### src/rtl/polyphase_commutator_if.sv
// Handshake bundle for polyphase_commutator: serial sample side and grouped side.
// The flush signal exists only when POLY_FLUSH_EN is defined.
interface polyphase_commutator_if #(
  parameter int DATA_W     = 16,
  parameter int NUM_PHASES = 2
);
  localparam int PW = $clog2(NUM_PHASES);

  logic [DATA_W-1:0]            data_in;
  logic                         valid_in;
  logic                         ready_in;
  logic [NUM_PHASES*DATA_W-1:0] data_out;
  logic                         valid_out;
  logic                         ready_out;
  logic [PW-1:0]                phase;
  logic                         overflow;
`ifdef POLY_FLUSH_EN
  logic                         flush;

  modport slave (
    input  data_in, valid_in, ready_out, flush,
    output ready_in, data_out, valid_out, phase, overflow
  );
  modport master (
    output data_in, valid_in, ready_out, flush,
    input  ready_in, data_out, valid_out, phase, overflow
  );
`else
  modport slave (
    input  data_in, valid_in, ready_out,
    output ready_in, data_out, valid_out, phase, overflow
  );
  modport master (
    output data_in, valid_in, ready_out,
    input  ready_in, data_out, valid_out, phase, overflow
  );
`endif
endinterface

### src/rtl/polyphase_commutator.sv
// Serial-to-parallel commutator feeding the polyphase FIR, with group FIFO.
// Define POLY_FLUSH_EN to add the flush port that pads and emits a partial group.
module polyphase_commutator #(
  parameter int DATA_W     = 16,
  parameter int NUM_PHASES = 2,
  parameter int FIFO_DEPTH = 4
) (
  input logic clk,
  input logic reset,
  polyphase_commutator_if.slave bus
);
  localparam int PW = $clog2(NUM_PHASES);
  localparam int AW = $clog2(FIFO_DEPTH);
  localparam int GW = NUM_PHASES * DATA_W;
  localparam logic [PW-1:0] LAST = PW'(NUM_PHASES - 1);

  typedef logic [NUM_PHASES-1:0][DATA_W-1:0] grp_t;

  grp_t          gather_q, gather_d;
  grp_t          grp;
  logic [GW-1:0] mem_q [FIFO_DEPTH];
  logic [AW:0]   wr_q, wr_d, rd_q, rd_d;
  logic [PW-1:0] phase_q, phase_d;
  logic          ovf_q, ovf_d;
  logic          full, empty, last;
  logic          ready, accept, push, pop;
`ifdef POLY_FLUSH_EN
  logic          pend_q, pend_d, do_flush;
`endif

  always_comb begin
    last  = (phase_q == LAST);
    empty = (wr_q == rd_q);
    full  = (wr_q[AW] != rd_q[AW]) &&
            (wr_q[AW-1:0] == rd_q[AW-1:0]);
`ifdef POLY_FLUSH_EN
    // A pending flush freezes the gather register until it is pushed.
    ready    = !(last && full) && !bus.flush && !pend_q;
    do_flush = (bus.flush || pend_q) && (phase_q != '0) && !full;
    pend_d   = pend_q;
`else
    ready    = !(last && full);
`endif
    accept   = bus.valid_in && ready;
    pop      = !empty && bus.ready_out;
    gather_d = gather_q;
    phase_d  = phase_q;
    push     = 1'b0;
    grp      = gather_q;
    ovf_d    = ovf_q | (bus.valid_in && !ready);

    if (accept) begin
      gather_d[phase_q] = bus.data_in;
      phase_d = last ? '0 : phase_q + 1'b1;
      push    = last;
      grp     = gather_d;
    end
`ifdef POLY_FLUSH_EN
    if (do_flush) begin
      push    = 1'b1;
      phase_d = '0;
      pend_d  = 1'b0;
      for (int p = 0; p < NUM_PHASES; p++) begin
        grp[p] = (PW'(p) < phase_q) ? gather_q[p] : '0;
      end
    end else if (bus.flush && (phase_q != '0) && full) begin
      pend_d = 1'b1;
    end
`endif

    wr_d = wr_q + {{AW{1'b0}}, push};
    rd_d = rd_q + {{AW{1'b0}}, pop};
  end

  always_ff @(posedge clk or posedge reset) begin
    if (reset) begin
      gather_q <= '0;
      phase_q  <= '0;
      wr_q     <= '0;
      rd_q     <= '0;
      ovf_q    <= 1'b0;
`ifdef POLY_FLUSH_EN
      pend_q   <= 1'b0;
`endif
      for (int i = 0; i < FIFO_DEPTH; i++) begin
        mem_q[i] <= '0;
      end
    end else begin
      gather_q <= gather_d;
      phase_q  <= phase_d;
      wr_q     <= wr_d;
      rd_q     <= rd_d;
      ovf_q    <= ovf_d;
`ifdef POLY_FLUSH_EN
      pend_q   <= pend_d;
`endif
      if (push) begin
        mem_q[wr_q[AW-1:0]] <= grp;
      end
    end
  end

  assign bus.ready_in  = ready;
  assign bus.valid_out = !empty;
  assign bus.data_out  = mem_q[rd_q[AW-1:0]];
  assign bus.phase     = phase_q;
  assign bus.overflow  = ovf_q;
endmodule
### src/flat_wrapper.sv
// flat-port wrapper written by rule: the top's interface ports become plain ports
module polyphase_commutator_flat 
#(
  parameter int DATA_W     = 16,
  parameter int NUM_PHASES = 2,
  parameter int FIFO_DEPTH = 4
)
  (clk, reset, bus_data_in, bus_valid_in, bus_ready_out, bus_ready_in, bus_data_out, bus_valid_out, bus_phase, bus_overflow);
  polyphase_commutator_if #(.DATA_W(DATA_W), .NUM_PHASES(NUM_PHASES)) bus_i ();
  input logic clk;
  input logic reset;
  input wire logic [$bits(bus_i.data_in)-1:0] bus_data_in;
  input wire logic [$bits(bus_i.valid_in)-1:0] bus_valid_in;
  input wire logic [$bits(bus_i.ready_out)-1:0] bus_ready_out;
  output wire logic [$bits(bus_i.ready_in)-1:0] bus_ready_in;
  output wire logic [$bits(bus_i.data_out)-1:0] bus_data_out;
  output wire logic [$bits(bus_i.valid_out)-1:0] bus_valid_out;
  output wire logic [$bits(bus_i.phase)-1:0] bus_phase;
  output wire logic [$bits(bus_i.overflow)-1:0] bus_overflow;
  assign bus_i.data_in = bus_data_in;
  assign bus_i.valid_in = bus_valid_in;
  assign bus_i.ready_out = bus_ready_out;
  assign bus_ready_in = bus_i.ready_in;
  assign bus_data_out = bus_i.data_out;
  assign bus_valid_out = bus_i.valid_out;
  assign bus_phase = bus_i.phase;
  assign bus_overflow = bus_i.overflow;
  polyphase_commutator #(.DATA_W(DATA_W), .NUM_PHASES(NUM_PHASES), .FIFO_DEPTH(FIFO_DEPTH)) u_core (.clk(clk), .reset(reset), .bus(bus_i));
endmodule
### config.mk
export PLATFORM = asap7
export DESIGN_NAME = polyphase_commutator_flat
export DESIGN_NICKNAME = d
export VERILOG_FILES = /design/src/rtl/polyphase_commutator_if.sv /design/src/rtl/polyphase_commutator.sv /design/src/flat_wrapper.sv
export SDC_FILE = /design/constraint.sdc
export NUM_CORES = 1
export LEC_CHECK = 0
export BUFFER_PORTS_ARGS = -buffer_cell BUFx2_ASAP7_75t_R
export CORE_MARGIN = 0.75
export CORE_UTILIZATION = 45
export CORNER = TC
export CTS_CLUSTER_DIAMETER = 25
export CTS_CLUSTER_SIZE = 20
export DETAILED_ROUTE_END_ITERATION = 12
export GPL_TIMING_DRIVEN = 0
export HOLD_SLACK_MARGIN = 8.0
export PLACE_DENSITY_LB_ADDON = 0.15
export SLEW_MARGIN = 20
export SYNTH_ARGS = -nofsm -noshare
export SYNTH_HDL_FRONTEND = slang
export SYNTH_SLANG_ARGS = --single-unit
### constraint.sdc
# times in ps, capacitances in fF
create_clock -name clk -period 590 [get_ports clk]
set_input_delay 59 -clock clk [delete_from_list [all_inputs] [get_ports clk]]
set_output_delay 59 -clock clk [all_outputs]
set_load 2 [all_outputs]
# Word level (Yosys, flattened, before mapping)
# Cells that the tools add are included.
# totals
inputBits	20
regBits	168
output_inout_bits	36
elab_cells	45
# op_classes
mux	12
eq_ne	3
reduce_logical	9
order_cmp	5
n_bitwise	3
add_sub_neg	3
# ops
operator	count
$bwmux 128	1
$mux 32	4
$bmux 32 s2	1
$demux 32 s2	1
$bwmux 32	1
$demux 16 s1	1
$mux 16	1
$logic_and 1x1->1	7
$add 3x1->3	2
$ge 3x3->1 const B	2
$not 2->3	2
$eq 3x3->1	1
$lt 3x1->1 const B	1
$eq 2x2->1	1
$logic_not 1->1	2
$lt 1x2->1 const B	1
$mux 1	2
$add 1x1->1 const B	1
$ge 1x1->1 const B	1
$ne 1x1->1	1
$or 1x1->1	1

# Logic depth before layout (Yosys ltp)
# Gate-level depths: netlist of run 1.
# depth
word_depth	7
depth_mapped	8
ltp_nobuf	5

# Least setup slack after synthesis of run 1
# OpenSTA, ideal clock, no wires.
# synth_path
path_kind	register -> output
from	reg u_core.rd_q[1]
to	out bus_data_out[19]
n_path_buf	3
setup_slack_ps	311.0
required_time_ps	531.0
stages_incl_launch_ff	7
arrival_time_ps	220.0
path_cell_list	DFFASRHQNx1 > BUFx3 > BUFx2 > BUFx2 > NAND2x1 > OA211x2 > AO21x1
# synth_between
elab_chain_len	4
# synth_lines
item	line	source
start: declaration	polyphase_commutator.sv:22	logic [AW:0] wr_q, wr_d, rd_q, rd_d;
start signal: assignment	polyphase_commutator.sv:92	rd_q <= rd_d;
$not 2->3 (implied by the code)	polyphase_commutator.sv:105	assign bus.data_out = mem_q[rd_q[AW-1:0]];
$bmux 32 s2	polyphase_commutator.sv:105	
$mux 32 (implied by the code) (2 in series)	polyphase_commutator.sv:105	
end: declaration	flat_wrapper.sv:16	output wire logic [$bits(bus_i.data_out)-1:0] bus_data_out;
# No other way between the ends. The select of a mux whose other input is x is not followed.

# Final worst setup path of run 1
# layout_path
from	reg u_core.rd_q[1]
to	out bus_data_out[27]
# The elaborated chain is that of the path after synthesis.

==> results.cfg, run 1 <==
[run_status]
outcome = finished, final reports clean

[placed_design]
portBuffers = 55
gp_congestion = 0.581
hpwl_mm = 2.03
pre_cts_ws_ps = 271
place_inst = 1133

[power_and_ir_drop]
combPwrFrac_pct = 53.5
sw_frac_of_total_pct = 37.9
p_int_mw = 1.20
peakVddDrop_mv = 4.27
pwr-share-seq_pct = 32.3
p_leak_nw = 96.7
power.total_mw = 1.93
clkPwrFrac_pct = 14.2
p_sw_mw = 0.731
powerDensity_nw_per_um2 = 14000

[route]
via_count = 8472
vias_per_cell = 7.16
first_pass_iters = 3
wl_m4_um = 272
wl_m2_mm = 1.15
wl_per_cell_um = 2.39
dr.first_iter.drc_count = 174
drc_errors = 0
dr_wl_m3_mm = 1.36
ant_nets = 0
wirelength_mm = 2.83

[logic_synthesis]
synth_largest_area_cell = DFFASRHQNx1
synth_area_leaders = DFFASRHQNx1 (50%), AO21x1 (11%), OA21x2 (7.0%)
yosys-top-cells-count = DFFASRHQNx1 (152), AO21x1 (145), INVx1 (103)
synth-simple-area-share_pct = 11.2
yosysTopAreaCellShare_pct = 49.5
ys_warn_count = 1
syn-instance-count = 806
yosysMostFrequentCell = DFFASRHQNx1
synth_fa_ha_area_share_pct = 0
netlist_area_um2 = 116
ys_ff_latch = 152
synth_comb_area_leader = compound AO/OA/AOI/OAI gates
synth_xor_area_share_pct = 1.54
ys_seq_area_share_pct = 49.5
yosys_most_used_dff = DFFASRHQNx1
synth-async-reset-ratio_pct = 100
synth_compound_area_share_pct = 27.6
synth_cell_types = 26
avgSynthCellArea_um2 = 0.144

[critical_path]
cp.arrival_ps = 353
worstReg2RegStart = u_core.rd_q[0]
path_class = reg -> out
r2r_cells = 7
cp_max_fo = 10
r2r_slack_ps = 301
endpoint_kind = primary output
cp-start-kind = register
required_ps = 531
r2r-end = u_core.mem_q[13]

[floorplan]
ios = 56
die_w_um = 17.6
chipHeight_um = 17.6
coreArea_um2 = 255
start_util_pct = 45.6
rows = 59
die_area_um2 = 309

[job]
drv_cap = 0

[global_route]
grt.total_usage_pct = 11.4
grt_pass1_wl_mm = 4.23
grt_start_max_net_pins = 48
grt_pass1_vias = 7435
grt_overflow_total = 0

[clock_network]
ctsResizeCount = 0
cts_setup_buffers = 0
clk_path_buf_depth = 2
htreeDepth = 4
clock_sinks = 152
clk_latency_ps = 85
cts_tree = built
root_buffer = BUFx4
numCtsBuffers = 17
clk_pin_slew_worst_paths_ps = 18

[finish]
antenna_cells = 0
syn_to_final_growth_pct = 18.6
fillers = 1395
fin_cells = 1184
drive_gt1_share_pct = 29.0
nNetsFinal = 1073

[sta]
worst_pin_slew_ps = 93.7
clock.fmax_mhz = 2430
tns_ps = 0
maxSlewViolCount = 0
layout_setup_ws_ps = 178
setup_viol = 0
rsz0062_at_grt = no
finClkSkew_ps = 5.31
maxSlewHeadroom_pct = 70.7
period_needed_ps = 412
hold_viol = 0
period_share_pct = 69.8

[min_path]
min_from = bus_data_in[1]
hold_depth = 3
hold_path_class = in -> reg
min_to = u_core.mem_q[17]
==> power groups by stage <==
stage	Combinational, mW	Sequential [mW]	Clock [mW]
after detailed placement	1.03	0.631	0
after global routing	1.08	0.631	0.286
after floorplan	0.836	0.625	0
final	1.03	0.623	0.274
after global placement	1.02	0.634	0
after CTS	1.03	0.623	0.276
==> worst max-delay path by stage <==
stage,slack [ps],cells past startpoint,end,from
after floorplan,119,1,u_core.bus.overflow,reset
after global placement,-32,2,u_core.mem_q[121],reset
after detailed placement,271,7,bus_data_out[20],u_core.rd_q[1]
after CTS,178,7,bus_data_out[20],u_core.rd_q[1]
after global routing,164,7,bus_data_out[28],u_core.rd_q[1]
final,178,7,bus_data_out[27],u_core.rd_q[1]
==> metrics by stage <==
stage / hold WS (ps) / utilization, % / instance area [um2]
after global routing: 11.0 / 54.0 / 138
after floorplan: 56.8 / - / 123
after CTS: 8.35 / 54.0 / 138
final: 14.8 / 54.0 / 138
after detailed placement: 58.8 / 51.5 / 132
after global placement: 58.2 / 51.1 / 130
==> final cells by class <==
| class | count | area, um2 | area share [%] |
|---|---|---|---|
| timing repair buffer | 77 | 6.59 | 4.77 |
| multi-input combinational | 478 | 46.9 | 34.0 |
| tap | 118 | 3.44 | 2.49 |
| inverter | 105 | 4.72 | 3.42 |
| tie | 152 | 6.65 | 4.82 |
| sequential | 152 | 57.6 | 41.7 |
| buffer | 70 | 7.10 | 5.14 |
| clock inverter | 12 | 1.14 | 0.824 |
| clock buffer | 20 | 3.82 | 2.77 |
==> cell usage in the layout, fill, tap and decap left out <==
master / n
DFFASRHQNx1: 152
TIEHIx1: 152
AO21x1: 145
BUFx2: 114
INVx1: 102
OA21x2: 80
AOI21x1: 65
AND3x1: 63
NAND2x1: 37
NOR2x1: 32
OA211x2: 32
BUFx6f: 20
BUFx10: 17
BUFx3: 8
INVx3: 5
AND4x1: 5
XNOR2x2: 5
XOR2x2: 4
INVx6: 4
INVx5: 3
INVx4: 3
XNOR2x1: 2
NAND2x2: 2
BUFx12f: 2
AND3x2: 2
OR3x1: 2
BUFx24: 2
BUFx4f: 1
AND4x2: 1
NOR2x2: 1
BUFx4: 1
BUFx8: 1
BUFx16f: 1
==> registers in the layout (all words and copies together) (netlist names) <==
signal and flops:
u_core.rd_q 3, u_core.mem_q 128, u_core.bus.phase 1, u_core.bus.overflow 1, u_core.wr_q 3, u_core.gather_q 16
==> what timing repair did <==
item | 4_1_cts | 5_1_grt
endpoints found under the setup margin | 0 | 0
hold endpoints to repair | 61 | 1
hold buffers | 18 | 1
==> critical path: stages, from the launching register on <==
cell and delay, ps:
DFFASRHQNx1 57, BUFx3 27, BUFx2 36, BUFx2 48, NAND2x1 14, OA211x2 35, AO21x1 24, BUFx2 22
==> per-layer routing <==
layer	vias up	part of all wire [%]	track usage, %
M7	-	0	0
M6	0	0	0
M5	0	1.7	2.24
M4	58	9.6	2.61
M3	552	48	22.3
M2	4838	41	29.1
M1	3024	-	-
==> logic make-up after synthesis <==
kind of cell,after synthesis
buffers and inverters,175
AND/OR/NAND/NOR,145
AO/OA/AOI/OAI,322
flip-flops,152
other,1
XOR/XNOR,11
Power figures use the tool's default switching activity.
==> run 2, diff against run 1 <==
==> constraint.sdc (replaced) <==
# times in ps, capacitances in fF
create_clock -name clk -period 335 [get_ports clk]
set_input_delay 33.5 -clock clk [delete_from_list [all_inputs] [get_ports clk]]
set_output_delay 33.5 -clock clk [all_outputs]
set_load 2 [all_outputs]
==> run 2 against run 1 <==
Compared with the run above:
- the run now ends with negative setup slack unresolved
- clock power increased by 77%
- die area unchanged
- sequential power increased by 77%
- cell count increased by 3.1%
- register-to-register slack got worse by 290 ps
- routed wire length increased by 1.4%
- clock skew increased by 1.1 ps
- critical path depth decreased by 1
- clock-buffer cell count unchanged
- first-iteration DRC count increased by 1.1%
- combinational power increased by 85%
- largest cell class unchanged
- largest power group unchanged
==> results.cfg, run 2 (synthesis gave the netlist of run 1 again) <==
[run_status]
violations = negative setup slack
outcome = finished with violations

[finish]
final_core_util_pct = 55.7
final_cell_mix = DFFASRHQNx1 (152), TIEHIx1 (152), AO21x1 (145), BUFx2 (118), INVx1 (101)
largest_reg_flops = 128
top_register = u_core.mem_q
syn_to_final_growth_pct = 22.2
reg_top3 = u_core.mem_q: 128 flops, u_core.gather_q: 16 flops
drive_gt1_share_pct = 31.6
ff_latch_area_um2 = 57.6
nNetsFinal = 1110
fin_area_um2 = 142
multiInputGateArea_um2 = 47.0
antenna_cells = 0
fillers = 1414

[min_path]
min_to = u_core.mem_q[30]
hold_depth = 4
hold_path_class = in -> reg
min_from = bus_data_in[14]

[power_and_ir_drop]
p_leak_nw = 102
peakVddDrop_mv = 7.86
power.total_mw = 3.50
powerDensity_nw_per_um2 = 24600

[sta]
period_share_pct = 102
hold_viol = 0
worst_pin_slew_ps = 215
layout_setup_ws_ps = -5.27
setup_viol = 26
clock.fmax_mhz = 2940
maxSlewViolCount = 0
finClkSkew_ps = 6.42
maxSlewHeadroom_pct = 32.7
rsz0062_at_grt = yes
period_needed_ps = 340
hold_ws_ps = 13.1

[floorplan]
die_area_um2 = 309
coreArea_um2 = 255
start_util_pct = 45.6
die_w_um = 17.6
rows = 59
ios = 56
chipHeight_um = 17.6

[clock_network]
clock_sinks = 152
numCtsBuffers = 17
clk_latency_ps = 86
cts_tree = built
htreeDepth = 4
clk_path_buf_depth = 2
clk_pin_slew_worst_paths_ps = 17
root_buffer = BUFx4

[route]
ant_nets = 0
wirelength_mm = 2.87
wl_per_cell_um = 2.35
vias_per_cell = 7.03
drc_errors = 0
via_count = 8586
first_pass_iters = 4
dr.first_iter.drc_count = 176

[critical_path]
cp.arrival_ps = 307
r2r_cells = 8
r2r_slack_ps = 7
endpoint_kind = primary output
path_class = reg -> out
cp_max_fo = 10
r2r-end = u_core.mem_q[6]
cp-start-kind = register
required_ps = 302
worstReg2RegStart = u_core.rd_q[1]

[placed_design]
gp_congestion = 0.590
dpl_cell_area_um2 = 131
portBuffers = 55
hpwl_mm = 2.01
pre_cts_ws_ps = 43.3

[global_route]
grt_start_max_net_pins = 68
grt_pass1_vias = 7630
grt.total_usage_pct = 11.6
grt_overflow_total = 0
grt_pass1_wl_mm = 4.31

[job]
drv_cap = 0
[run 2: worst max path at each step]
stage,slack (ps),cells past startpoint,startpoint,end
2_1_floorplan,72,7,u_core.rd_q[2],u_core.mem_q[61]
3_3_place_gp,8,2,reset,u_core.mem_q[123]
3_5_place_dp,43,7,u_core.rd_q[1],bus_data_out[20]
4_1_cts,-3,6,u_core.rd_q[0],bus_data_out[20]
5_1_grt,-13,7,u_core.rd_q[1],bus_data_out[20]
6_report,-5,6,u_core.rd_q[0],bus_data_out[3]
[run 2: through the flow]
stage / std cells / setup TNS (ps)
after global routing: 1221 / -343
after CTS: 1218 / -44.0
after detailed placement: 1132 / 0
after floorplan: 957 / 0
final: 1221 / -45.7
after global placement: 1130 / 0
[run 2: cell type report]
class | instances | area share (%)
sequential | 152 | 40.5
clock inverter | 12 | 0.800
tie | 152 | 4.67
timing repair buffer | 118 | 6.93
clock buffer | 20 | 2.69
tap | 118 | 2.42
multi-input combinational | 478 | 33.1
buffer | 66 | 5.57
inverter | 105 | 3.35
[run 2: per-layer routing]
| metal | up-vias | wire length [um] | track usage (%) |
|---|---|---|---|
| M1 | 3098 | - | - |
| M2 | 4900 | 1150 | 29.9 |
| M3 | 532 | 1410 | 23.0 |
| M4 | 56 | 269 | 1.97 |
| M5 | 0 | 42 | 2.12 |
| M6 | 0 | 0 | 0 |
| M7 | - | 0 | 0 |
[run 2: power by group]
group	leakage, nW	internal (mW)	switching, mW
combinational	66.5	0.986	0.926
sequential	28.4	0.950	0.148
clock	7.03	0.253	0.231
[run 2: what timing repair did]
item,in CTS,in global routing
setup buffers,6,0
endpoints found under the setup margin,33,33
gates cloned,2,0
resized for setup,50,12
hold buffers,50,3
pin swaps,1,1
endpoints found under the hold margin,100,5
[run 2: critical path, cell delays in order, from the launching register on]
cell and delay [ps]:
DFFASRHQNx1 59, BUFx6f 22, INVx2 18, BUFx4f 31, OA211x2 41, AO21x1 24, BUFx2 23
==> run 3, diff against run 2 <==
--- a/config.mk
+++ b/config.mk
@@ -6,8 +6,9 @@
 export NUM_CORES = 1
 export LEC_CHECK = 0
 export BUFFER_PORTS_ARGS = -buffer_cell BUFx2_ASAP7_75t_R
-export CORE_MARGIN = 0.75
-export CORE_UTILIZATION = 45
+export CELL_PAD_IN_SITES_DETAIL_PLACEMENT = 1
+export CELL_PAD_IN_SITES_GLOBAL_PLACEMENT = 2
+export CORE_UTILIZATION = 38
 export CORNER = TC
 export CTS_CLUSTER_DIAMETER = 25
 export CTS_CLUSTER_SIZE = 20
==> run 3 against run 2 <==
Compared with the run above:
- the run still ends with negative setup slack unresolved
- cell count is 1.3% higher
- sequential power is essentially flat
- flip-flop and latch count did not move
- non-clock buffer count increased by 5
- cell area up 1.2%
- clock skew decreased by 0.24 ps
- clock-buffer cell count grew 3
- register-to-register slack barely moved
- first-iteration DRC count shrank 19%
==> results.cfg, run 3 (synthesis gave the netlist of run 1 again) <==
[run_status]
outcome = finished with violations
violations = negative setup slack

[floorplan]
coreArea_um2 = 301
die_w_um = 19.5
rows = 64
ios = 56
start_util_pct = 38.6
chipHeight_um = 19.5
die_area_um2 = 380

[critical_path]
cp_max_fo = 7
required_ps = 302
r2r_cells = 8
cp.arrival_ps = 309
endpoint_kind = primary output
path_class = reg -> out
r2r_slack_ps = 7
cp-start-kind = register

[route]
via_count = 8751
wl_m2_mm = 1.37
dr.first_iter.drc_count = 142
first_pass_iters = 4
drc_errors = 0
wl_m4_um = 196
ant_nets = 0
dr_wl_m3_mm = 1.57
vias_per_cell = 7.07
wl_per_cell_um = 2.58
wirelength_mm = 3.19

[sta]
period_needed_ps = 342
period_share_pct = 102
finClkSkew_ps = 6.18
maxSlewViolCount = 0
hold_viol = 0
rsz0062_at_grt = yes
worst_pin_slew_ps = 177
layout_setup_ws_ps = -7.40
clock.fmax_mhz = 2920
hold_ws_ps = 15.7
maxSlewHeadroom_pct = 44.7
setup_viol = 32

[global_route]
grt_start_max_net_pins = 45
grt_overflow_total = 0
grt.total_usage_pct = 10.3
grt_pass1_wl_mm = 4.74
grt_pass1_vias = 8130

[finish]
multiInputGateArea_um2 = 47.2
ff_latch_area_um2 = 57.6
drive_gt1_share_pct = 32.3
syn_to_final_growth_pct = 23.7
reg_top3 = u_core.mem_q: 128 flops, u_core.gather_q: 16 flops
antenna_cells = 0
top_register = u_core.mem_q
fillers = 1997
final_core_util_pct = 47.8
final_cell_mix = DFFASRHQNx1 (152), TIEHIx1 (152), AO21x1 (145), BUFx2 (114), INVx1 (101)
largest_reg_flops = 128
nNetsFinal = 1116
fin_cells = 1237

[clock_network]
clock_sinks = 152
cts_tree = built
root_buffer = BUFx4
htreeDepth = 4
clk_latency_ps = 86
clk_path_buf_depth = 2
numCtsBuffers = 17
clk_pin_slew_worst_paths_ps = 17

[power_and_ir_drop]
power.total_mw = 3.56
peakVddDrop_mv = 5.85
p_leak_nw = 104
powerDensity_nw_per_um2 = 24700

[placed_design]
hpwl_mm = 2.26
gp_congestion = 0.553
portBuffers = 55
place_inst = 1143

[min_path]
hold_path_class = in -> reg
hold_depth = 4

[job]
drv_cap = 0
## run 3: cell types whose count changed in the layout (fill, tap and decap cells not counted), sizes merged
cell and change:
INV -2, BUF +8
## run 3: timing repair
item / CTS / global route
setup buffers: 3 / 3
endpoints found under the setup margin: 33 / 89
hold buffers: 53 / 2
pin swaps: 1 / 7
gates resized for setup: 67 / 11
cloned: 2 / 1
endpoints found under the hold margin: 126 / 3
## run 3: worst max-delay path: stages, from the launching register on
cell and delay, ps:
DFFASRHQNx1 61, BUFx6f 27, BUFx12f 22, BUFx12f 20, NAND2x1 8, OA211x2 35
AO21x1 24, BUFx3 20
## run 3: power by group
group | switching [mW] | internal, mW
Clock | 0.220 | 0.273
Combinational | 0.950 | 1.01
Sequential | 0.151 | 0.950
## run 3: path summary, 6_finish.rpt
| path | from | endpoint |
|---|---|---|
| worst max-delay path | u_core.rd_q[1] | bus_data_out[28] |
| worst min-delay path | bus_data_in[15] | u_core.mem_q[31] |
| worst max register to register | u_core.rd_q[1] | u_core.mem_q[0] |
| worst min register to register | u_core.mem_q[78] | u_core.mem_q[78] |
| max in group asynchronous | reset | u_core.mem_q[55] |
| min in group asynchronous | reset | u_core.mem_q[75] |
## run 3: stage by stage
| step | area (um2) | worst slack [ps] | setup TNS [ps] |
|---|---|---|---|
| global route | 144 | -21.1 | -538 |
| detailed placement | 132 | 38.6 | 0 |
| finish | 144 | -7.40 | -188 |
| global placement | 131 | 2.02 | 0 |
| floorplan | 123 | 72.0 | 0 |
| CTS | 143 | -9.23 | -214 |
## run 3: per-layer routing
metal / GRT usage, % / share of wire [%]
M6: 0 / 0
M4: 2.07 / 6.1
M5: 1.89 / 1.6
M3: 20.7 / 49
M7: 0 / 0
M2: 25.4 / 43
## run 3: layout make-up
cell class | instances | share of cell area, %
multi-input cells | 478 | 32.8
inverters | 105 | 3.32
clock inverters | 9 | 0.527
well taps | 128 | 2.59
flip-flops and latches | 152 | 40.0
tie cells | 152 | 4.62
plain buffers | 68 | 5.72
clock buffers | 23 | 2.99
repair inverters | 1 | 0.0405
repair buffers | 121 | 7.34
